File: config.mk
export PLATFORM = asap7
export DESIGN_NAME = sti_sched
export DESIGN_NICKNAME = d
export VERILOG_FILES = /design/src/rtl/sti_pkg.sv /design/src/rtl/sti_sched_rr_arb2.sv /design/src/rtl/sti_sched.sv
export SDC_FILE = /design/constraint.sdc
export NUM_CORES = 1
export LEC_CHECK = 0
export BUFFER_PORTS_ARGS = -buffer_cell BUFx2_ASAP7_75t_R
export CAP_MARGIN = 20
export CORE_ASPECT_RATIO = 0.9
export CORE_MARGIN = 1.2
export CORE_UTILIZATION = 49
export CORNER = TC
export CTS_BUF_LIST = BUFx4_ASAP7_75t_R
export CTS_CLUSTER_SIZE = 28
export DETAILED_ROUTE_END_ITERATION = 6
export PLACE_DENSITY = 0.75
export SYNTH_ARGS = -nofsm -noshare
export SYNTH_HDL_FRONTEND = slang
export SYNTH_HIERARCHICAL = 1
export SYNTH_MINIMUM_KEEP_SIZE = 0
export SYNTH_SLANG_ARGS = --single-unit
File: constraint.sdc
# times in ps, capacitances in fF
create_clock -name clk -period 420 [get_ports clk]
set_input_delay 42 -clock clk [delete_from_list [all_inputs] [get_ports clk]]
set_output_delay 42 -clock clk [all_outputs]
set_load 10 [all_outputs]
File: src/rtl/sti_pkg.sv
// Shared types for the STI command scheduler: command layout, length codes,
// scheduler states and the length-to-bit-count helper.
package sti_pkg;

  localparam int CMD_W        = 22;
  localparam int CMD_END_BIT  = 21;
  localparam int CMD_FILL_BIT = 20;
  localparam int CMD_MSB_BIT  = 19;
  localparam int CMD_LOW_BIT  = 18;
  localparam int CMD_LEN_LSB  = 16;
  localparam int CMD_DATA_LSB = 0;

  typedef enum logic [1:0] {
    LEN8  = 2'd0,
    LEN16 = 2'd1,
    LEN24 = 2'd2,
    LEN32 = 2'd3
  } sti_len_e;

  // fin is the end-of-stream flag (top bit of the command word)
  typedef struct packed {
    logic        fin;
    logic        fill;
    logic        msb;
    logic        low;
    sti_len_e    length;
    logic [15:0] data;
  } sti_cmd_t;

  typedef enum logic [2:0] {
    ST_IDLE,
    ST_LOAD,
    ST_WAIT_SO,
    ST_SHIFT,
    ST_DRAIN,
    ST_FIN_WAIT,
    ST_HALT
  } sti_state_e;

  function automatic logic [5:0] bits_for_len(input sti_len_e len);
    return (6'(len) + 6'd1) << 3;
  endfunction

endpackage

File: src/rtl/sti_sched_rr_arb2.sv
// Two-way round-robin arbiter; a tie goes to the requester that did not win last.
module rr_arb2 import sti_pkg::*; (
  input  logic       clk,
  input  logic       reset,
  input  logic       en_i,
  input  logic [1:0] req_i,
  output logic [1:0] gnt_o,
  output logic       gnt_id_o
);

  logic last_q, last_d;
  logic pick;

  always_comb begin
    pick = 1'b0;
    if (req_i == 2'b10)      pick = 1'b1;
    else if (req_i == 2'b11) pick = ~last_q;
  end

  assign gnt_id_o = pick;
  assign gnt_o    = (en_i && (|req_i)) ? (pick ? 2'b10 : 2'b01) : 2'b00;

  always_comb begin
    last_d = last_q;
    if (en_i && (|req_i)) last_d = pick;
  end

  always_ff @(posedge clk or posedge reset) begin
    if (reset) last_q <= 1'b1;
    else       last_q <= last_d;
  end

endmodule

File: src/rtl/sti_sched.sv
// Arbitrates two command requesters onto the STI serializer, one transfer at a
// time, tracking completion by counting so_valid cycles.
module sti_sched import sti_pkg::*; #(
  parameter int TIMEOUT = 64
) (
  input  logic        clk,
  input  logic        reset,
  input  logic [1:0]  req_valid,
  output logic [1:0]  req_ready,
  input  logic [21:0] req0_cmd,
  input  logic [21:0] req1_cmd,
  output logic        load,
  output logic [15:0] pi_data,
  output logic [1:0]  pi_length,
  output logic        pi_fill,
  output logic        pi_msb,
  output logic        pi_low,
  output logic        pi_end,
  input  logic        so_valid,
  input  logic        pixel_finish,
  output logic        busy,
  output logic        grant_id,
  output logic        cmd_done,
  output logic        timeout_err,
  output logic        all_done
);

  sti_state_e state_q, state_d;
  logic [6:0] wcnt_q, wcnt_d;
  logic [5:0] bcnt_q, bcnt_d;
  sti_cmd_t   cmd_q, cmd_d, cmd_in;
  logic       pi_end_q, pi_end_d;
  logic       grant_q, grant_d;
  logic       cmd_done_q, cmd_done_d;
  logic [1:0] gnt;
  logic       gnt_id;

  rr_arb2 u_arb (
    .clk      (clk),
    .reset    (reset),
    .en_i     (state_q == ST_IDLE),
    .req_i    (req_valid),
    .gnt_o    (gnt),
    .gnt_id_o (gnt_id)
  );

  assign cmd_in = gnt_id ? req1_cmd : req0_cmd;

  always_comb begin
    state_d     = state_q;
    wcnt_d      = wcnt_q;
    bcnt_d      = bcnt_q;
    cmd_d       = cmd_q;
    pi_end_d    = pi_end_q;
    grant_d     = grant_q;
    cmd_done_d  = 1'b0;
    timeout_err = 1'b0;
    case (state_q)
      ST_IDLE: begin
        if (|gnt) begin
          cmd_d    = cmd_in;
          pi_end_d = cmd_in.fin;
          grant_d  = gnt_id;
          state_d  = ST_LOAD;
        end
      end
      ST_LOAD: begin
        wcnt_d  = 7'd0;
        bcnt_d  = 6'd0;
        state_d = ST_WAIT_SO;
      end
      // timeout wins over a so_valid arriving on the very last allowed cycle
      ST_WAIT_SO: begin
        if (wcnt_q == 7'(TIMEOUT)) begin
          timeout_err = 1'b1;
          pi_end_d    = 1'b0;
          state_d     = ST_IDLE;
        end else if (so_valid) begin
          bcnt_d  = 6'd1;
          state_d = ST_SHIFT;
        end else begin
          wcnt_d = wcnt_q + 7'd1;
        end
      end
      ST_SHIFT: begin
        if (bcnt_q == bits_for_len(cmd_q.length)) state_d = ST_DRAIN;
        else if (so_valid)                        bcnt_d  = bcnt_q + 6'd1;
      end
      ST_DRAIN: begin
        if (!so_valid) begin
          cmd_done_d = 1'b1;
          state_d    = cmd_q.fin ? ST_FIN_WAIT : ST_IDLE;
        end
      end
      ST_FIN_WAIT: begin
        if (pixel_finish) state_d = ST_HALT;
      end
      ST_HALT: ;
      default: state_d = ST_IDLE;
    endcase
  end

  always_ff @(posedge clk or posedge reset) begin
    if (reset) begin
      state_q    <= ST_IDLE;
      wcnt_q     <= 7'd0;
      bcnt_q     <= 6'd0;
      cmd_q      <= '0;
      pi_end_q   <= 1'b0;
      grant_q    <= 1'b0;
      cmd_done_q <= 1'b0;
    end else begin
      state_q    <= state_d;
      wcnt_q     <= wcnt_d;
      bcnt_q     <= bcnt_d;
      cmd_q      <= cmd_d;
      pi_end_q   <= pi_end_d;
      grant_q    <= grant_d;
      cmd_done_q <= cmd_done_d;
    end
  end

  assign req_ready = gnt;
  assign load      = (state_q == ST_LOAD);
  assign pi_data   = cmd_q.data;
  assign pi_length = cmd_q.length;
  assign pi_fill   = cmd_q.fill;
  assign pi_msb    = cmd_q.msb;
  assign pi_low    = cmd_q.low;
  assign pi_end    = pi_end_q;
  assign busy      = (state_q != ST_IDLE) && (state_q != ST_HALT);
  assign grant_id  = grant_q;
  assign cmd_done  = cmd_done_q;
  assign all_done  = (state_q == ST_HALT);

endmodule

; Yosys cells after proc, flatten, opt, wreduce, memory -nomap -nowiden
; Index checks and enable logic that the tools add are counted.
[classes]
addsub = 3
eq_ne = 22
bitwise_logic = 2
reduce_logical = 14
n_mux = 28
[ops]
columns = op, count
row1 = $mux W6, 4
row2 = $mux W22, 1
row3 = $mux W3, 7
row4 = $pmux W3 S7, 1
row5 = $ne A2 B2 Y1 const B, 10
row6 = $pmux W6 S3, 1
row7 = $mux W7, 2
row8 = $pmux W7 S2, 1
row9 = $eq A3 B3 Y1 const B, 3
row10 = $mux W1, 8
row11 = $add A7 B1 Y7 const B, 1
row12 = $eq A7 B7 Y1 const B, 1
row13 = $add A6 B1 Y6 const B, 1
row14 = $eq A3 B2 Y1 const B, 2
row15 = $eq A6 B6 Y1, 1
row16 = $ne A3 B3 Y1 const B, 2
row17 = $reduce_and A3 Y1, 2
row18 = $reduce_and A6 Y1, 1
row19 = $reduce_bool A3 Y1, 2
row20 = $reduce_and A5 Y1, 1
row21 = $eq A2 B2 Y1 const B, 2
row22 = $mux W2, 2
row23 = $reduce_bool A2 Y1, 2
row24 = $reduce_or A2 Y1, 2
row25 = 7 further kinds, 9
[word_totals]
regBits = 42
wordCells = 82
output_inout_bits = 30

; Logic depth before layout (Yosys ltp)
; Gate-level depths: netlist of the first run.
[logic_depth]
depth_word = 8
ltp_mapped = 8
depth_no_buf = 6

; Hierarchy
; Netlist of the first run, hierarchy kept.
[by_module_without_submodules]
columns = module, n_inst, area_per_inst_um2, cells_each
row1 = sti_sched, 1, 38.943, 305
row2 = rr_arb2, 1, 1.225, 11

; Least setup slack after synthesis of the first run
; Ideal clock, no wire load.
[synth_path]
path_kind = register -> register
startpoint = register state_q[1]
endpoint = register cmd_q (netlist bit pi_data[0])
setup_ps = 25.8
path_stages_with_launch = 8
t_arrival_ps = 300.3
slack_ps = 93.9
n_path_buf = 2
path_cell_list = DFFASRHQNx1 -> AND3x2 -> BUFx6f -> OA211x2 -> OA21x2 -> BUFx6f -> OA211x2 -> AOI21x1
[synth_via]
elab_chain_len = 5
[synth_lines]
columns = element, line
row1 = from (decl), sti_sched.sv:28  ; sti_state_e state_q, state_d;
row2 = from (signal assigned), sti_sched.sv:113  ; state_q <= state_d;
row3 = $logic_not A3 Y1, sti_sched.sv:41  ; .en_i (state_q == ST_IDLE),
row4 = $logic_and A1 B1 Y1, sti_sched_rr_arb2.sv:21  ; assign gnt_o = (en_i && (|req_i)) ? (pick ? 2'b10 : 2'b01) : 2'b00;
row5 = $mux W2, sti_sched_rr_arb2.sv:21
row6 = net req_ready[1], sti_sched.sv:9  ; output logic [1:0] req_ready,
row7 = $reduce_or A2 Y1, sti_sched.sv:60  ; if (|gnt) begin
row8 = $reduce_and A2 Y1 (no source line), --
row9 = to (signal assigned), sti_sched.sv:116  ; cmd_q <= cmd_d;
row10 = to (decl), sti_sched.sv:31  ; sti_cmd_t cmd_q, cmd_d, cmd_in;
; The timed path passes the listed nets, and every way through them passes these cells.
; A chain may end at the register's enable or synchronous reset.

; Final worst setup path of the first run
[layout_path]
startpoint = register state_q[0]
endpoint = output port req_ready[0]
[layout_via]
elab_chain_len = 3
[layout_lines]
columns = element, line
row1 = $logic_not A3 Y1, sti_sched.sv:41
row2 = $logic_and A1 B1 Y1, sti_sched_rr_arb2.sv:21
row3 = $mux W2, sti_sched_rr_arb2.sv:21
row4 = to (decl), sti_sched.sv:9
; Every way passes these cells.

==> results of run 1 <==
placed cells by master (no fill, tap or decap), types with 3 or more instances in the layout:
master       instances
BUFx2               81
INVx1               66
DFFASRHQNx1         42
TIEHIx1             42
NAND2x1             26
OA211x2             25
AOI21x1             24
OAI21x1             11
OA21x2              10
OR3x1               10
AO21x1               8
OR4x1                7
AND3x1               7
NOR2x1               6
BUFx4                6
AND4x1               5
AND2x2               4
OR2x2                4
AND3x2               3
OA22x2               3
BUFx3                3
critical path, stage by stage (launching register included):
cell         delay (ps)
DFFASRHQNx1          95
AND3x2               57
AND3x2               41
BUFx2                41
power by group:
part | switching, mW | internal, mW
clock | 0.0412 | 0.0280
sequential | 0.0443 | 0.170
combinational | 0.246 | 0.130
stage by stage:
step,std cells,utilization [%],setup WS [ps]
final,478,60.77,85.48
after global routing,478,60.77,75.62
after CTS,478,60.77,86.68
after detailed placement,468,59.61,88.92
after global placement,468,59.61,92.65
after floorplan,356,-,93.89
per-layer routing:
metal / track usage [%] / up-vias / routed length (µm)
M3: 13.79 / 192 / 355
M4: 5.291 / 40 / 119
M5: 2.183 / 0 / 30
M6: 0 / 0 / 0
M2: 15.30 / 1544 / 265
M7: 0 / - / 0
M1: - / 1174 / -
cell type report:
cell class              count  area [µm²]  area share, %
flip-flops and latches     42       15.92          33.12
inverters                  67       2.945          6.127
multi-input cells         172       18.47          38.43
clock buffers               6      0.6124          1.274
clock inverters             2      0.1604         0.3336
tie cells                  42       1.837          3.822
repair buffers             85       6.313          13.13
well taps                  62       1.808          3.761
registers in the layout (all words and copies together), names as in the netlist:
register,count
u_arb/last_q,1
wcnt_q,7
pi_length,2
pi_data,16
pi_low,1
pi_msb,1
cmd_done,1
grant_id,1
bcnt_q,6
pi_end,1
state_q,3
pi_fill,1
cmd_q,1
logic make-up after synthesis:
| group | count (synthesis) | synth area share (%) |
|---|---|---|
| other cells | 2 | 0.2178 |
| simple gates | 84 | 20.58 |
| buf+inv | 100 | 14.16 |
| flops | 42 | 39.64 |
| compound gates | 85 | 24.17 |
| xor+xnor | 3 | 1.234 |
timing repair:
item / in CTS / in global routing
hold buffers: 2 / 0
endpoints found under the hold margin: 1 / 0
resized for setup: 0 / 0
worst paths after layout:
kind | slack [ps] | cells after the start | end
worst min register to register | 56 | 1 | pi_data[3]$_DFFE_PP0P_
max in group asynchronous | 284 | 4 | pi_end$_DFFE_PP0P_
min in group asynchronous | 14 | 4 | u_arb/last_q$_DFFE_PP1P_
worst min-delay path | 7 | 3 | u_arb/last_q$_DFFE_PP1P_
worst max-delay path | 85 | 3 | req_ready[0]
worst max register to register | 87 | 5 | pi_data[12]$_DFFE_PP0P_
==> results.json, run 1 <==
{
  "synth_largest_area_cell": "DFFASRHQNx1",
  "yosysMostFrequentCell": "INVx1",
  "port_buffers": 79,
  "rsz0062_at_grt": "false",
  "slew_viol_final": 0,
  "max-slew-margin-rel_pct": 58.36,
  "crit_start": "state_q[0]$_DFFE_PP0P_",
  "crit_path_max_fanout": 12,
  "clock_tree.buffer_depth": 2,
  "gp_congestion": 0.5332,
  "wl_um": 770,
  "dr.pass1.iters": 4,
  "syn_inst": 316,
  "fillers": 435,
  "yosysSeqAreaShare_pct": 39.64,
  "max-cap-violations": 0,
  "start_kind": "flip-flop",
  "r2r-start": "state_q[0]$_DFFE_PP0P_",
  "via_per_inst": 6.172,
  "cts_tree": "built",
  "grt_start_max_net_pins": 40,
  "critical_path_required_ps": 378,
  "h-tree-depth": 2,
  "peakVddDrop_uv": 3169,
  "min_path_type": "primary input to flip-flop",
  "dieHeight_um": 10.99,
  "synth_top_cells_by_area": "DFFASRHQNx1 (40%), OA211x2 (7.3%), INVx1 (7.2%)",
  "final_antenna_net_count": 0,
  "critPathKind": "flip-flop to output pin",
  "cts_root_buf": "BUFx4",
  "avgRoutedWirePerCell_um": 1.611,
  "grt_usage_pct": 7.390,
  "fin_skew_ps": 3.246,
  "fin_nets": 465,
  "max_clock_freq_mhz": 2989,
  "coreArea_um2": 79.10,
  "place_hpwl_um": 603.4,
  "pin_count": 80,
  "die_area_um2": 131.2,
  "power_density_nw_per_um2": 13710,
  "p_leak_nw": 35.99,
  "end_kind": "output pin",
  "placed_area_um2": 47.15,
  "design_area_um2": 48.07,
  "rows": 31,
  "clock_latency_ps": 57,
  "clock_sinks": 42,
  "path_clk_slew_ps": 26,
  "initial_core_util_pct": 50.78,
  "synth.top_cells.by_count": "INVx1 (66), DFFASRHQNx1 (42), BUFx2 (26), NAND2x1 (26), OA211x2 (25)",
  "drt_iter0_markers": 94,
  "final_hold_viol_count": 0,
  "async_flop_share_pct": 100.0,
  "layout-drive-gt1-share_pct": 37.02,
  "die_x_um": 11.94,
  "p_total_mw": 0.6592,
  "status": "completed",
  "yosysUniqueCellTypes": 35,
  "synthesis.area_um2": 40.17,
  "diodes": 0,
  "finalCritPeriodShare_pct": 79.65,
  "cts_buffers": 5,
  "netlist.area_leader.share_pct": 39.64,
  "ys_ff_latch": 42,
  "grt_pass1_vias": 2826,
  "tightest_slew_ps": 133.3,
  "drc": 0,
  "min_from": "req_valid[1]",
  "grt_pass1_wl_um": 1284,
  "avgSynthCellArea_um2": 0.1271,
  "vias": 2950,
  "whs_ps": 7.284,
  "finalCriticalPeriod_ps": 334.5,
  "ys.flop_type": "DFFASRHQNx1",
  "area_delta_synth_final_pct": 19.67,
  "setup_tns_ps": 0,
  "yosys_warnings": 33,
  "setup_violations": 0,
  "cts_setup_buffers": 0,
  "overflow": 0,
  "cp.arrival_ps": 293
}
Note: power is estimated with default switching activity, not from simulation.
==> inputs of run 2 (changes only) <==
Settings changed: ABC_AREA set to 1.
Clock period 420 ps to 310 ps, I/O delays scaled along.
==> results.json, run 2 <==
{
  "avgRoutedWirePerCell_um": 1.502,
  "cts_buffers": 5,
  "port_buffers": 79,
  "synth.top_cells.by_count": "AO21x1 (55), INVx1 (55), NOR2x1 (50)",
  "dr.pass1.iters": 2,
  "most-common-layout-cells": "BUFx2 (83), AO21x1 (55), INVx1 (51)",
  "max-slew-margin-rel_pct": 60.03,
  "largest_register_ffs": 16,
  "dieHeight_um": 11.26,
  "whs_ps": 2.287,
  "wl_um": 817,
  "drc": 0,
  "ys_ff_latch": 42,
  "fin_nets": 529,
  "coreArea_um2": 84.45,
  "tightest_slew_ps": 127.9,
  "yosys_warnings": 33,
  "layout_commonest_cell": "BUFx2",
  "cts_tree": "built",
  "crit_path_max_fanout": 5,
  "fin_skew_ps": 3.938,
  "die_area_um2": 137.8,
  "yosysUniqueCellTypes": 30,
  "grt_pass1_vias": 3159,
  "finalCriticalPeriod_ps": 302.4,
  "slew_viol_final": 0,
  "layout-drive-gt1-share_pct": 33.96,
  "via_per_inst": 5.754,
  "end_kind": "output pin",
  "power_density_nw_per_um2": 20160,
  "status": "completed",
  "design_area_um2": 52.94,
  "peakVddDrop_uv": 5537,
  "r2r_slack_ps": 17,
  "grt_usage_pct": 7.579,
  "place_hpwl_um": 659.9,
  "p_leak_nw": 38.23,
  "initial_core_util_pct": 50.57,
  "synthesis.area_um2": 42.71,
  "grt_pass1_wl_um": 1366,
  "final_hold_viol_count": 0,
  "h-tree-depth": 2,
  "layout_setup_ws_ps": 7.593,
  "die_x_um": 12.24,
  "path_clk_slew_ps": 26,
  "yosysSeqAreaShare_pct": 37.28,
  "max_clock_freq_mhz": 3307,
  "clock_tree.buffer_depth": 2,
  "vias": 3130,
  "placed_area_um2": 51.48,
  "area_delta_synth_final_pct": 23.97,
  "cts_root_buf": "BUFx4",
  "cp.arrival_ps": 271,
  "critPathKind": "flip-flop to output pin",
  "synth_largest_area_cell": "DFFASRHQNx1",
  "synth_top_cells_by_area": "DFFASRHQNx1 (37%), AO21x1 (11%), NOR2x1 (10%)",
  "rows": 32,
  "rsz0062_at_grt": "false",
  "pin_count": 80,
  "finalCritPeriodShare_pct": 97.55,
  "min_path_type": "primary input to flip-flop",
  "dp_slack_ps": 0.04663,
  "final_antenna_net_count": 0,
  "avgSynthCellArea_um2": 0.1186,
  "ys.flop_type": "DFFASRHQNx1",
  "diodes": 0,
  "syn_inst": 360,
  "gp_congestion": 0.6084,
  "netlist.area_leader.share_pct": 37.28,
  "critical_path_required_ps": 279,
  "start_kind": "flip-flop",
  "async_flop_share_pct": 100.0,
  "grt_start_max_net_pins": 42,
  "overflow": 0,
  "clock_sinks": 42,
  "max-cap-violations": 0,
  "drt_iter0_markers": 78,
  "clock_latency_ps": 58,
  "setup_violations": 0
}
-- run 2: path summary, 6_finish.rpt --
| path | startpoint | to | cells past startpoint |
|---|---|---|---|
| worst min-delay path | req_valid[0] | u_arb/last_q$_DFFE_PP1P_ | 4 |
| max in group asynchronous | reset | cmd_done$_DFF_PP0_ | 4 |
| worst max-delay path | state_q[2]$_DFFE_PP0P_ | busy | 4 |
| worst min register to register | wcnt_q[3]$_DFFE_PP0P_ | wcnt_q[3]$_DFFE_PP0P_ | 1 |
| worst max register to register | state_q[2]$_DFFE_PP0P_ | state_q[1]$_DFFE_PP0P_ | 11 |
| min in group asynchronous | reset | u_arb/last_q$_DFFE_PP1P_ | 5 |
-- run 2: stage by stage --
| step | TNS, ps | util, % | power, mW | std cells |
|---|---|---|---|---|
| detailed placement | 0 | 60.96 | 0.9735 | 528 |
| CTS | 0 | 62.40 | 1.068 | 542 |
| finish | 0 | 62.69 | 1.067 | 544 |
| floorplan | -705.5 | - | 0.8872 | 400 |
| global route | 0 | 62.69 | 1.106 | 544 |
| global placement | 0 | 60.96 | 0.9668 | 528 |
-- run 2: layer usage --
layer	GRT usage (%)	vias up	routed length (µm)
M1	-	1296	-
M2	15.02	1619	293
M3	15.38	177	384
M4	4.330	38	103
M5	2.320	0	35
M6	0	0	0
M7	0	-	0
-- run 2: layout make-up --
| cell class | instances | area [µm²] |
|---|---|---|
| tap | 64 | 1.866 |
| clock buffer | 5 | 0.5103 |
| inverter | 62 | 2.960 |
| sequential | 42 | 15.92 |
| multi-input combinational | 224 | 21.71 |
| tie | 42 | 1.837 |
| fill | 509 | 31.51 |
| timing repair buffer | 102 | 7.888 |
| clock inverter | 3 | 0.2479 |
-- run 2: cell families after synthesis --
group	share of synthesized area [%]
AOI/OAI and AO/OA	21.24
xor gates and xnor gates	0.7511
buffers and inverters	12.36
DFF	37.28
other	0.2048
and+or+nand+nor	28.17
-- run 2: timing repair --
action,4_1_cts,5_1_grt
setup buffers,1,2
endpoints found under the hold margin,3,0
pin swaps,0,1
hold buffers,5,0
setup endpoints to repair,3,4
resized for setup,0,1
-- run 2: power breakdown --
group	switching [mW]	internal [mW]
Combinational	0.463	0.239
Sequential	0.0508	0.222
Clock	0.0583	0.0338
Total	0.572	0.495
-- run 2: critical path, stage by stage, from the launching register on --
cell	delay [ps]
DFFASRHQNx1	87
INVx2	30
AND3x1	42
NOR2x1	16
BUFx2	37
==> inputs of run 3 (changes only) <==
Settings changed: ABC_AREA 1 to not set.
==> results.json, run 3 (synthesis gave the netlist of run 1 again) <==
{
  "coreArea_um2": 79.10,
  "critical_path_required_ps": 279,
  "final_util_pct": 62.06,
  "setup_violations": 0,
  "path_cells": "AND4x2 -> AND3x4 -> AND2x2 -> BUFx3",
  "max_clock_freq_mhz": 3369,
  "die_area_um2": 131.2,
  "max-cap-violations": 0,
  "port_buffers": 79,
  "most-common-layout-cells": "BUFx2 (82), INVx1 (65), DFFASRHQNx1 (42), TIEHIx1 (42), NAND2x1 (26)",
  "final_hold_viol_count": 0,
  "slew_viol_final": 0,
  "min_path_type": "primary input to async pin",
  "pin_count": 80,
  "layout_commonest_cell": "BUFx2",
  "via_per_inst": 6.215,
  "path_delay_family": "simple AND/OR/NAND/NOR gates",
  "path_clk_slew_ps": 26,
  "diodes": 0,
  "crit_start": "wcnt_q[1]$_DFFE_PP0P_",
  "dr.pass1.iters": 3,
  "largest_register_ffs": 16,
  "critPathKind": "flip-flop to output pin",
  "drc": 0,
  "cp.arrival_ps": 266,
  "tightest_slew_ps": 135.0,
  "cts_root_buf": "BUFx4",
  "dp_cells": 474,
  "final_antenna_net_count": 0,
  "placed_area_um2": 47.73,
  "die_x_um": 11.94,
  "initial_core_util_pct": 50.78,
  "grt_pass1_vias": 2967,
  "grt_usage_pct": 7.546,
  "finalCriticalPeriod_ps": 296.8,
  "clock_latency_ps": 57,
  "clock_sinks": 42,
  "wl_um": 785,
  "dieHeight_um": 10.99,
  "max_stage_delay_ps": 71,
  "h-tree-depth": 2,
  "cts_buffers": 5,
  "clock_tree.buffer_depth": 2,
  "drt_iter0_markers": 71,
  "vias": 3039,
  "fin_nets": 476,
  "crit_path_max_fanout": 4,
  "r2r_slack_ps": 42,
  "critical_path.slowest_cell": "DFFASRHQNx1",
  "place_hpwl_um": 628.3,
  "m3WireLength_um": 368,
  "start_kind": "flip-flop",
  "peakVddDrop_uv": 4315,
  "route.m4.wl_um": 116,
  "layout-drive-gt1-share_pct": 38.88,
  "area_delta_synth_final_pct": 22.21,
  "p_leak_nw": 38.01,
  "power_density_nw_per_um2": 18510,
  "rsz0062_at_grt": "false",
  "cts_tree": "built",
  "fin_cells": 489,
  "finalCritPeriodShare_pct": 95.75,
  "rows": 31,
  "wirelength_m2_um": 270,
  "path_buf_inv": 1,
  "fin_skew_ps": 3.237,
  "gp_congestion": 0.5377,
  "overflow": 0,
  "status": "completed",
  "grt_pass1_wl_um": 1313,
  "r2r-start": "state_q[2]$_DFFE_PP0P_",
  "end_kind": "output pin",
  "grt_start_max_net_pins": 45,
  "avgRoutedWirePerCell_um": 1.605,
  "max-slew-margin-rel_pct": 57.82,
  "design_area_um2": 49.09
}
## run 3: changes by cell type in the layout (fill, tap and decap cells not counted), sizes merged, moves of 5 or more
cell   delta
AO21     -50
NOR2     -44
OA211    +24
AND2     -21
AOI21    +16
OA21      +9
NAND2     -8
OR3       +8
AND4      +7
OAI21     -7
OR4       +6
BUF       -5
## run 3: cell type report
| type | instances | area (µm²) |
|---|---|---|
| fillers | 466 | 30.01 |
| multi-input cells | 172 | 18.47 |
| flip-flops and latches | 42 | 15.92 |
| repair buffers | 96 | 7.319 |
| inverters | 67 | 2.960 |
| tie cells | 42 | 1.837 |
| well taps | 62 | 1.808 |
| clock buffers | 6 | 0.6124 |
| clock inverters | 2 | 0.1604 |
## run 3: power by group
part | internal (mW) | leakage, nW | switching [mW] | total, mW
combinational | 0.187 | 29.7 | 0.345 | 0.532
sequential | 0.231 | 7.40 | 0.0537 | 0.284
clock | 0.0379 | 0.895 | 0.0547 | 0.0926
total | 0.455 | 38.0 | 0.453 | 0.909
## run 3: path summary, 6_finish.rpt
kind,to,cells after the start
max,timeout_err,4
min,u_arb/last_q$_DFFE_PP1P_,4
max reg2reg,pi_data[14]$_DFFE_PP0P_,5
min reg2reg,pi_data[2]$_DFFE_PP0P_,1
max in group asynchronous,bcnt_q[3]$_DFFE_PP0P_,4
min in group clk,pi_data[4]$_DFFE_PP0P_,4
## run 3: metrics by stage
| step | hold slack, ps | power (mW) | TNS (ps) | setup WS, ps |
|---|---|---|---|---|
| floorplan | 11.95 | 0.7568 | -134.7 | -9.259 |
| global placement | 31.38 | 0.8085 | 0 | 46.02 |
| detailed placement | 31.68 | 0.8147 | 0 | 40.61 |
| CTS | 0.1743 | 0.9076 | 0 | 0.04377 |
| global route | 0.3005 | 0.9405 | 0 | 2.221 |
| finish | 1.993 | 0.9088 | 0 | 13.17 |
## run 3: worst register-to-register path, stage delays in order (launching register included)
cell         delay, ps
DFFASRHQNx1         64
AND3x2              29
OA211x2             38
OA21x2              49
OA211x2             57
AOI21x1             14
## run 3: timing repair
item,CTS,global route
hold buffers,4,0
endpoints found under the hold margin,2,0
endpoints found under the setup margin,0,2
resized for setup,0,2
setup buffers,0,3
## run 3: metal layers
| layer | vias up | track usage [%] | share of wire [%] |
|---|---|---|---|
| M7 | - | 0 | 0 |
| M6 | 0 | 0 | 0 |
| M5 | 0 | 2.339 | 3.8 |
| M4 | 35 | 5.229 | 15 |
| M3 | 173 | 14.50 | 47 |
| M2 | 1636 | 15.15 | 34 |
| M1 | 1195 | - | - |
